--- config.mk ---
export PLATFORM = asap7
export DESIGN_NAME = braun_product_accumulator
export DESIGN_NICKNAME = d
export VERILOG_FILES = /design/src/rtl/braun_product_accumulator.sv
export SDC_FILE = /design/constraint.sdc
export NUM_CORES = 1
export LEC_CHECK = 0
export BUFFER_PORTS_ARGS = -buffer_cell BUFx2_ASAP7_75t_R
export CORE_MARGIN = 1.5
export CORE_UTILIZATION = 55
export CORNER = BC
export DETAILED_ROUTE_END_ITERATION = 16
export GPL_ROUTABILITY_DRIVEN = 1
export PLACE_DENSITY = 0.83
export REMOVE_ABC_BUFFERS = 1
export SLEW_MARGIN = 20
export SYNTH_ARGS = -nofsm -noshare
export SYNTH_HDL_FRONTEND = slang
export SYNTH_SLANG_ARGS = --single-unit
--- constraint.sdc ---
# times in ps, capacitances in fF
create_clock -name clk -period 270 [get_ports clk]
set_input_delay 0 -clock clk [delete_from_list [all_inputs] [get_ports clk]]
set_output_delay 0 -clock clk [all_outputs]
set_load 5 [all_outputs]
--- src/rtl/braun_product_accumulator.sv ---
// Accumulates a valid/ready stream of 8-bit Braun multiplier products into one result per sequence.
// Optional macro BRAUN_ACC_SATURATE_EN clamps the accumulator instead of wrapping on overflow.
module braun_product_accumulator #(
    parameter int unsigned ACC_W = 16,
    parameter int unsigned CNT_W = 4
) (
    input  logic             clk,
    input  logic             rst_n,
    input  logic             in_valid,
    output logic             in_ready,
    input  logic [7:0]       in_prod,
    input  logic             in_last,
    output logic             out_valid,
    input  logic             out_ready,
    output logic [ACC_W-1:0] out_sum,
    output logic [CNT_W-1:0] out_cnt,
    output logic             out_ovf
);

    typedef enum logic [1:0] {StAccum, StDrain, StHold} state_e;

    state_e state_q, state_d;

    logic [7:0]       s1_prod_q, s1_prod_d;
    logic             s1_last_q, s1_last_d;
    logic             s1_valid_q, s1_valid_d;
    logic [ACC_W-1:0] acc_q, acc_d;
    logic [CNT_W-1:0] cnt_q, cnt_d;
    logic             ovf_q, ovf_d;
    logic [ACC_W-1:0] out_sum_q, out_sum_d;
    logic [CNT_W-1:0] out_cnt_q, out_cnt_d;
    logic             out_ovf_q, out_ovf_d;
    logic             out_valid_q, out_valid_d;

    logic             accept;
    logic [ACC_W:0]   sum_ext;

    // State register
    always_ff @(posedge clk or negedge rst_n) begin
        if (!rst_n) begin
            state_q <= StAccum;
        end else begin
            state_q <= state_d;
        end
    end

    // Next-state logic; DRAIN is entered once the last beat has reached the accumulator
    always_comb begin
        state_d = state_q;
        unique case (state_q)
            StAccum: if (s1_valid_q && s1_last_q) state_d = StDrain;
            StDrain: state_d = StHold;
            StHold:  if (out_ready) state_d = StAccum;
            default: state_d = StAccum;
        endcase
    end

    // Output logic
    always_comb begin
        in_ready = (state_q == StAccum) && !(s1_valid_q && s1_last_q);
    end

    assign accept    = in_valid && in_ready;
    assign out_valid = out_valid_q;
    assign out_sum   = out_sum_q;
    assign out_cnt   = out_cnt_q;
    assign out_ovf   = out_ovf_q;

    // Datapath next-state
    always_comb begin
        s1_valid_d  = accept;
        s1_prod_d   = accept ? in_prod : s1_prod_q;
        s1_last_d   = accept ? in_last : 1'b0;
        acc_d       = acc_q;
        cnt_d       = cnt_q;
        ovf_d       = ovf_q;
        out_sum_d   = out_sum_q;
        out_cnt_d   = out_cnt_q;
        out_ovf_d   = out_ovf_q;
        out_valid_d = out_valid_q;
        sum_ext     = {1'b0, acc_q} + {{(ACC_W - 7){1'b0}}, s1_prod_q};

        if (s1_valid_q) begin
`ifdef BRAUN_ACC_SATURATE_EN
            acc_d = sum_ext[ACC_W] ? {ACC_W{1'b1}} : sum_ext[ACC_W-1:0];
`else
            acc_d = sum_ext[ACC_W-1:0];
`endif
            cnt_d = cnt_q + 1'b1;
            ovf_d = ovf_q | sum_ext[ACC_W];
        end

        if (state_q == StDrain) begin
            out_sum_d   = acc_q;
            out_cnt_d   = cnt_q;
            out_ovf_d   = ovf_q;
            out_valid_d = 1'b1;
            acc_d       = '0;
            cnt_d       = '0;
            ovf_d       = 1'b0;
        end else if (state_q == StHold && out_ready) begin
            out_valid_d = 1'b0;
        end
    end

    always_ff @(posedge clk or negedge rst_n) begin
        if (!rst_n) begin
            s1_prod_q   <= '0;
            s1_last_q   <= 1'b0;
            s1_valid_q  <= 1'b0;
            acc_q       <= '0;
            cnt_q       <= '0;
            ovf_q       <= 1'b0;
            out_sum_q   <= '0;
            out_cnt_q   <= '0;
            out_ovf_q   <= 1'b0;
            out_valid_q <= 1'b0;
        end else begin
            s1_prod_q   <= s1_prod_d;
            s1_last_q   <= s1_last_d;
            s1_valid_q  <= s1_valid_d;
            acc_q       <= acc_d;
            cnt_q       <= cnt_d;
            ovf_q       <= ovf_d;
            out_sum_q   <= out_sum_d;
            out_cnt_q   <= out_cnt_d;
            out_ovf_q   <= out_ovf_d;
            out_valid_q <= out_valid_d;
        end
    end

endmodule

==> results of run 1 <==
-- sequential cells by signal, indices dropped and copies added, names as in the netlist --
name / cells
acc_q: 16
out_sum: 16
s1_prod_q: 8
cnt_q: 4
out_cnt: 4
state_q: 2
out_ovf: 1
out_valid: 1
ovf_q: 1
s1_last_q: 1
s1_valid_q: 1
-- per-layer routing --
metal | GRT usage | up-vias
M7 | 0 | -
M4 | 0.0185 | 27
M2 | 0.139 | 1608
M3 | 0.144 | 134
M5 | 0.0131 | 0
M6 | 0 | 0
M1 | - | 1098
-- cell families (layout without fill, tap and decap cells) --
family / after synthesis / after routing / synth area share
other: 1 / 55 / 0.00103
AND/OR/NAND/NOR: 86 / 86 / 0.183
XOR/XNOR: 15 / 15 / 0.0575
AO/OA/AOI/OAI: 68 / 68 / 0.176
buffers and inverters: 51 / 115 / 0.0722
adder cells (fa/ha/maj): 6 / 6 / 0.0202
flip-flops: 55 / 55 / 0.490
-- area by class of cell --
| type | count | area, um2 | share of cell area |
|---|---|---|---|
| well taps | 64 | 1.87 | 0.0362 |
| inverters | 30 | 1.31 | 0.0254 |
| flip-flops and latches | 55 | 20.8 | 0.404 |
| clock buffers | 7 | 0.773 | 0.0150 |
| multi-input cells | 175 | 18.6 | 0.361 |
| repair buffers | 78 | 5.79 | 0.112 |
| tie cells | 55 | 2.41 | 0.0466 |
-- worst reg2reg max path, delay by kind of cell (launching register included) --
family / cells / stage delay, ps
AOI/OAI and AO/OA: 1 / 28
and+or+nand+nor: 2 / 39
DFF: 1 / 50
adders and majority gates: 3 / 77
xor gates and xnor gates: 1 / 26
buffers and inverters: 1 / 19
-- power by group through the flow --
stage	clock network [uW]	registers [uW]	logic, uW
4_1_cts	161	584	816
3_3_place_gp	0	590	782
5_1_grt	169	592	847
2_1_floorplan	0	594	639
6_report	161	583	813
3_5_place_dp	0	593	792
-- metrics by stage --
step	power, uW	hold slack (ps)	std cells	util
after CTS	1560	0.424	463	0.682
after detailed placement	1380	11.6	421	0.638
after floorplan	1230	-16.9	315	-
after global placement	1370	11.5	421	0.638
after global routing	1610	0.455	464	0.683
final	1560	-0.949	464	0.683
-- what timing repair did --
item / 4_1_cts / 5_1_grt
hold buffers: 35 / 1
hold endpoints to repair: 67 / 1
setup buffers: 0 / 0
-- layout by cell type (no fill, tap or decap), types with 7 or more instances in the layout --
| cell | netlist | final |
|---|---|---|
| DFFASRHQNx1 | 55 | 55 |
| BUFx2 | 13 | 76 |
| XOR2x2 | 9 | 9 |
| AND3x1 | 13 | 13 |
| INVx1 | 30 | 30 |
| AO21x1 | 14 | 14 |
| NOR2x1 | 12 | 12 |
| BUFx3 | 6 | 7 |
| OR3x1 | 15 | 15 |
| OA21x2 | 26 | 26 |
| TIEHIx1 | 1 | 55 |
| OAI21x1 | 10 | 10 |
| NAND2x1 | 25 | 25 |
-- final timing paths --
path,endpoint,cells after the start,slack [ps]
worst max register to register,acc_q[10],8,19
worst max-delay path,acc_q[10],8,19
worst min register to register,ovf_q,1,41
max in group asynchronous,acc_q[4],2,233
worst min-delay path,out_ovf,2,-0.9
min in group clk,s1_prod_q[0],5,2
==> results_dict.tcl, run 1 <==
set metrics [dict create \
    status "finished, violations left" \
    violations "negative hold slack" \
    path_max_fanout 4 \
    drtPass1Iterations 4 \
    coreArea_um2 75.6 \
    p_seq_frac 0.374 \
    cp_top_family "adder cells" \
    worst_path_max_delay_cell "DFFASRHQNx1" \
    timing.rr.start "acc_q[1]" \
    synth_area_leaders "DFFASRHQNx1, OA21x2, NAND2x1" \
    setup_ws_ps 18.9 \
    wirelength_um 716 \
    synth_commonest_cells "DFFASRHQNx1, INVx1, OA21x2, NAND2x1, OR3x1" \
    ys_dominant_reg_cell "DFFASRHQNx1" \
    worstPathRequired_ps 300 \
    drive_gt1_frac 0.383 \
    fill_cells 404 \
    tightest_slew_ps 176 \
    cts.sinks 55 \
    finalNetCount 414 \
    vias 2867 \
    m2_length_um 264 \
    die_area_um2 139 \
    synth_warnings 1 \
    design_area_um2 51.6 \
    die_height_um 11.8 \
    drtIter0Drc 66 \
    die-width_um 11.8 \
    criticalPathCategory "flip-flop to flip-flop" \
    path_cells "INVx1 > FAx1 > MAJx2 > MAJx2 > OR4x1 > OA211x2 > XOR2x2 > AND2x4" \
    h-tree-depth 2 \
    place_area_um2 48.2 \
    dr.max_layer_used "M5" \
    insertion_delay_ps 43 \
    maxSlewViolCount 0 \
    maxSlewHeadroom 0.450 \
    grt_start_max_net_pins 56 \
    hold_ws_ps -0.949 \
    cts_buffers 5 \
    synth_seq_cells 55 \
    combPwrFrac 0.522 \
    crit_start "acc_q[1]" \
    worstHoldPathType "input port to asynchronous set/reset pin" \
    leakage_uw 0.0250 \
    cp_data_arrival_time_ps 281 \
    wl_per_cell_um 1.54 \
    grt_pass1_wl_um 1210 \
    num_antenna_cells 0 \
    clk_pin_slew_ps 35 \
    clock-root-buffer "BUFx2" \
    synth_top_area_frac 0.490 \
    p_sw_frac 0.393 \
    power_switching_uw 612 \
    wl_m4_um 50 \
    cap_violations 0 \
    pwr_density_cell_nw_per_um2 30200 \
    intPower_uw 944 \
    hold_violations 3 \
    crit_top_cell "MAJx2" \
    viasPerCell 6.18 \
    place_ws_ps 27.7 \
    syn_inst 282 \
    cpPeakStageDelay_ps 50 \
    num_rows 32 \
    area_growth_pct 21.2 \
    track_usage 0.0650 \
    tns_ps 0 \
    yosysTopAreaCell "DFFASRHQNx1" \
    power_frac_clock 0.103 \
    fin_crit_ps 251 \
    fmax_mhz 3980 \
    ctsResizeCount 0 \
    gp_congestion 0.507 \
    yosysMostFrequentCell "DFFASRHQNx1" \
    clockBufferDepth 2 \
    fin_skew_ps 5.02 \
    setup_viol 0 \
    start_kind "flip-flop" \
    postRouteAntennaNets 0 \
    rsz0062_at_grt "false" \
    fin_crit_sh 0.930 \
    synth-seq-area-share 0.490 \
    vdd_drop_max_uv 6140 \
    cts_tree "done" \
    endpoint_kind "flip-flop" \
    dr_wl_m3_um 384 \
    grt_pass1_vias 2788 \
    async_reset_ff_frac 1.00 \
    synth_cell_types 34 \
    synth_area_per_cell_um2 0.151 \
    initial_utilization 0.563 \
    drc_errors 0 \
    design.portCount 36 \
    netlist_area_um2 42.6 \
    crit_buf_inv 1 \
    port_buffers 35 \
    grt_remaining_overflow 0 \
    dp_hpwl_um 485 \
]
(Power assumes the default switching activity.)
==> run 2: changes to the inputs <==
Settings changed: CELL_PAD_IN_SITES_DETAIL_PLACEMENT from default to 1, CELL_PAD_IN_SITES_GLOBAL_PLACEMENT from default to 2, CORE_UTILIZATION 55 to 40, PLACE_DENSITY 0.83 to 0.86.
==> run 2 against run 1 <==
- the flow still finishes with violations (negative hold slack)
- critical endpoint unchanged
- worst setup slack better by 2.7 ps
- via count down 2.2%
- combinational power down 0.5%
- worst hold slack worse by 1.5 ps
- critical path type unchanged
==> results_dict.tcl, run 2 (synthesized netlist as in run 1, its figures left out) <==
set metrics [dict create \
    pwr_density_cell_nw_per_um2 29500 \
    finalNetCount 421 \
    postCtsHoldBufs 44 \
    die_height_um 13.3 \
    cts_tree "done" \
    dr_wl_m3_um 410 \
    leakage_uw 0.0252 \
    rr_worst_depth 8 \
    endpoint_kind "flip-flop" \
    r2r_slack_ps 22 \
    tightest_slew_ps 183 \
    grt_pass1_wl_um 1300 \
    clk_pin_slew_ps 36 \
    wl_m4_um 41 \
    initial_utilization 0.416 \
    hold_ws_ps -2.46 \
    grt_pass1_vias 2854 \
    num_antenna_cells 0 \
    cts.sinks 55 \
    wirelength_um 774 \
    clock-root-buffer "BUFx2" \
    vdd_drop_max_uv 7310 \
    drtIter0Drc 54 \
    fill_cells 712 \
    gp_congestion 0.519 \
    coreArea_um2 102 \
    hold_violations 4 \
    fmax_mhz 4030 \
    worstReg2RegEnd "acc_q[10]" \
    fin_crit_sh 0.920 \
    grt_remaining_overflow 0 \
    m2_length_um 305 \
    die-width_um 13.3 \
    num_rows 37 \
    tns_ps 0 \
    maxSlewViolCount 0 \
    final_cell_mix "BUFx2, DFFASRHQNx1, TIEHIx1, INVx1, OA21x2" \
    fin_util 0.511 \
    area_growth_pct 22.9 \
    cts_buffers 5 \
    status "finished, violations left" \
    post-cts-setup-buffers 0 \
    cp_data_arrival_time_ps 279 \
    timing.rr.start "acc_q[1]" \
    worstPathRequired_ps 301 \
    fin_skew_ps 4.89 \
    die_area_um2 177 \
    insertion_delay_ps 44 \
    port_buffers 35 \
    dp_hpwl_um 535 \
    path_max_fanout 4 \
    fin_crit_ps 248 \
    wl_per_cell_um 1.61 \
    maxSlewHeadroom 0.429 \
    drtPass1Iterations 4 \
    rsz0062_at_grt "false" \
    drc_errors 0 \
    ctsResizeCount 0 \
    postRouteAntennaNets 0 \
    design.portCount 36 \
    worstHoldPathType "input port to asynchronous set/reset pin" \
    vias 2803 \
    cap_violations 0 \
    violations "negative hold slack" \
    h-tree-depth 2 \
    viasPerCell 5.82 \
    setup_viol 0 \
    criticalPathCategory "flip-flop to flip-flop" \
    clockBufferDepth 2 \
    start_kind "flip-flop" \
    track_usage 0.0550 \
    layout_commonest_cell "BUFx2" \
    grt_start_max_net_pins 56 \
    drive_gt1_frac 0.395 \
]
==> run 2: critical path, cell delays in order, from the launching register on <==
cell	delay, ps
DFFASRHQNx1	50
INVx1	19
FAx1	25
MAJx2	25
MAJx2	23
OR4x1	25
OA211x2	28
XOR2x2	26
AND2x4	13
==> run 2: final cells by class <==
type / instances / area (um2) / area share
Timing Repair Buffer: 85 / 6.28 / 0.120
Clock buffer: 7 / 0.612 / 0.0117
Multi-Input combinational cell: 175 / 18.6 / 0.356
Inverter: 30 / 1.31 / 0.0251
Sequential cell: 55 / 20.8 / 0.398
Tie cell: 55 / 2.41 / 0.0460
Tap cell: 74 / 2.16 / 0.0412
Clock inverter: 1 / 0.102 / 0.00195
==> run 2: how the worst max path moves through the flow <==
| stage | startpoint | end | slack (ps) | cells past startpoint |
|---|---|---|---|---|
| finish | acc_q[1] | acc_q[10] | 22 | 8 |
| detailed placement | acc_q[1] | acc_q[10] | 28 | 8 |
| floorplan | acc_q[0] | acc_q[10] | 31 | 8 |
| global route | acc_q[1] | acc_q[10] | 16 | 8 |
| global placement | acc_q[1] | acc_q[10] | 33 | 8 |
| CTS | acc_q[1] | acc_q[10] | 21 | 8 |
==> run 2: metrics by stage <==
stage	hold slack, ps	power (uW)	worst slack [ps]	instances	cell area (um2)
after floorplan	-16.9	1230	30.9	315	43.2
after global placement	11.5	1380	32.7	430	48.4
after detailed placement	11.7	1390	28.2	430	48.4
after CTS	0.401	1560	21.4	482	52.3
after global routing	1.37	1600	15.8	482	52.3
final	-2.46	1540	21.6	482	52.3
==> run 2: report_power, final <==
| part | switching [uW] | leakage (uW) | internal [uW] |
|---|---|---|---|
| clock | 97.3 | 0.000495 | 50.4 |
| combinational | 394 | 0.0184 | 416 |
| sequential | 125 | 0.00635 | 462 |
| total | 616 | 0.0252 | 928 |
==> run 2: metal layers <==
metal  GRT usage  share of wire  vias up
M1             -              -     1112
M2         0.112           0.39     1576
M3         0.121           0.53       98
M4        0.0180          0.053       17
M5        0.0148          0.022        0
M6             0              0        0
M7             0              0        -
==> run 3: changes to the inputs <==
Settings changed: CORE_UTILIZATION 40 to 37, PLACE_DENSITY 0.86 to 0.84.
Clock period 270 ps to 220 ps, I/O delays scaled along.
==> run 3 against run 2 <==
- the run ends with negative hold slack, negative setup slack unresolved
- final cell count increased by 6.8%
- die area increased by 6.3%
- wire length increased by 6.6%
- global-route usage increased by 0.11 points
- non-clock buffer count increased by 29
- clock skew decreased by 1.2 ps
- via count increased by 6.7%
- clock-buffer cell count unchanged
==> results_dict.tcl, run 3 (synthesized netlist as in run 1, its figures left out) <==
set metrics [dict create \
    coreArea_um2 113 \
    rsz0062_at_grt "true" \
    die-width_um 13.7 \
    grt_pass1_wl_um 1390 \
    fin_crit_sh 1.07 \
    hold_ws_ps -0.325 \
    worstPathRequired_ps 252 \
    drc_errors 0 \
    die_height_um 13.7 \
    clock-root-buffer "BUFx4" \
    dr.max_layer_used "M5" \
    worstReg2RegEnd "acc_q[10]" \
    worstHoldPathType "input port to asynchronous set/reset pin" \
    cpPeakStageDelay_ps 49 \
    power_switching_uw 781 \
    intPower_uw 1250 \
    grt_start_max_net_pins 32 \
    fin_crit_ps 236 \
    cp_top_family "adder cells" \
    rr_worst_depth 8 \
    cts_buffers 5 \
    drtPass1Iterations 4 \
    die_area_um2 188 \
    cts_tree "done" \
    num_antenna_cells 0 \
    endpoint_kind "flip-flop" \
    track_usage 0.0561 \
    path_cells "NOR2x1 > FAx1 > MAJx2 > MAJx2 > OR4x1 > OA211x2 > XOR2x2 > AND2x4" \
    cap_violations 0 \
    h-tree-depth 2 \
    final_cell_mix "BUFx2, DFFASRHQNx1, TIEHIx1, BUFx3, INVx1" \
    fin_skew_ps 3.64 \
    tightest_slew_ps 100 \
    status "finished, violations left" \
    postRouteAntennaNets 0 \
    start_kind "flip-flop" \
    setup_viol 3 \
    insertion_delay_ps 45 \
    dp.cells 458 \
    m2_length_um 320 \
    drtIter0Drc 61 \
    finalNetCount 450 \
    power_uw 2030 \
    vdd_drop_max_uv 12300 \
    setup_ws_ps -15.5 \
    cts.sinks 55 \
    combPwrFrac 0.563 \
    crit_buf_inv 0 \
    area_growth_pct 30.0 \
    grt_pass1_vias 2941 \
    design.portCount 36 \
    drive_gt1_frac 0.439 \
    criticalPathCategory "flip-flop to flip-flop" \
    dr_wl_m3_um 442 \
    power_frac_clock 0.106 \
    num_rows 39 \
    fmax_mhz 4250 \
    hold_violations 2 \
    cp_data_arrival_time_ps 267 \
    r2r_slack_ps -16 \
    grt_remaining_overflow 0 \
    clk_pin_slew_ps 22 \
    crit_top_cell "MAJx2" \
    dp_hpwl_um 589 \
    wl_m4_um 46 \
    layout_commonest_cell "BUFx2" \
    violations "negative hold slack, negative setup slack" \
    p_sw_frac 0.385 \
    path_max_fanout 3 \
    worst_path_max_delay_cell "DFFASRHQNx1" \
    wirelength_um 825 \
    maxSlewHeadroom 0.687 \
    port_buffers 35 \
    gp_congestion 0.510 \
    clockBufferDepth 2 \
    maxSlewViolCount 0 \
    viasPerCell 5.81 \
    wl_per_cell_um 1.60 \
    initial_utilization 0.378 \
    timing.rr.start "s1_prod_q[0]" \
    vias 2991 \
    instances_no_fill 515 \
    pwr_density_cell_nw_per_um2 36600 \
    leakage_uw 0.0281 \
    p_seq_frac 0.331 \
]
run 3: how the worst max path moves through the flow:
stage	start	end	slack, ps	cells past startpoint
after floorplan	acc_q[0]	acc_q[10]	-19	8
after global placement	acc_q[1]	acc_q[10]	-13	8
after detailed placement	acc_q[1]	acc_q[10]	-14	8
after CTS	s1_prod_q[0]	acc_q[10]	-15	8
after global routing	s1_prod_q[0]	acc_q[10]	-22	8
final	s1_prod_q[0]	acc_q[10]	-16	8
run 3: worst register-to-register path, stage delays in order (launching register included):
cell,delay (ps)
DFFASRHQNx1,49
NOR2x1,15
FAx1,21
MAJx2,25
MAJx2,22
OR4x1,25
OA211x2,28
XOR2x2,26
AND2x4,13
run 3: power groups by stage:
| stage | sequential [uW] | combinational [uW] | clock (uW) |
|---|---|---|---|
| 2_1_floorplan | 729 | 784 | 0 |
| 3_3_place_gp | 680 | 1090 | 0 |
| 3_5_place_dp | 684 | 1110 | 0 |
| 4_1_cts | 673 | 1140 | 219 |
| 5_1_grt | 682 | 1190 | 230 |
| 6_report | 671 | 1140 | 215 |
run 3: cell type report:
class	instances	area, um2
timing repair buffer	114	8.97
fill	762	57.2
multi-input combinational	175	18.6
sequential	55	20.8
clock inverter	1	0.0875
tie	55	2.41
tap	78	2.27
clock buffer	7	0.816
inverter	30	1.33
run 3: through the flow:
| step | instance area, um2 | utilization | TNS [ps] | worst slack [ps] | hold WS (ps) |
|---|---|---|---|---|---|
| 6_report | 55.4 | 0.492 | -26.4 | -15.5 | -0.325 |
| 5_1_grt | 55.4 | 0.492 | -56.3 | -21.5 | 0.455 |
| 3_3_place_gp | 50.8 | 0.451 | -14.4 | -12.9 | 11.3 |
| 3_5_place_dp | 50.8 | 0.451 | -16.8 | -14.0 | 12.2 |
| 4_1_cts | 55.2 | 0.490 | -19.0 | -15.2 | 0.285 |
| 2_1_floorplan | 43.2 | - | -54.4 | -19.1 | -16.9 |
run 3: per-layer routing:
layer	track usage	up-vias
M2	0.118	1706
M5	0.0140	0
M6	0	0
M4	0.0183	22
M7	0	-
M1	-	1170
M3	0.122	93
run 3: repair_timing:
action | 4_1_cts | 5_1_grt
pin swaps | 3 | 6
setup buffers | 1 | 4
setup endpoints to repair | 5 | 10
hold endpoints to repair | 43 | 0
hold buffers | 46 | 0
resized for setup | 2 | 0
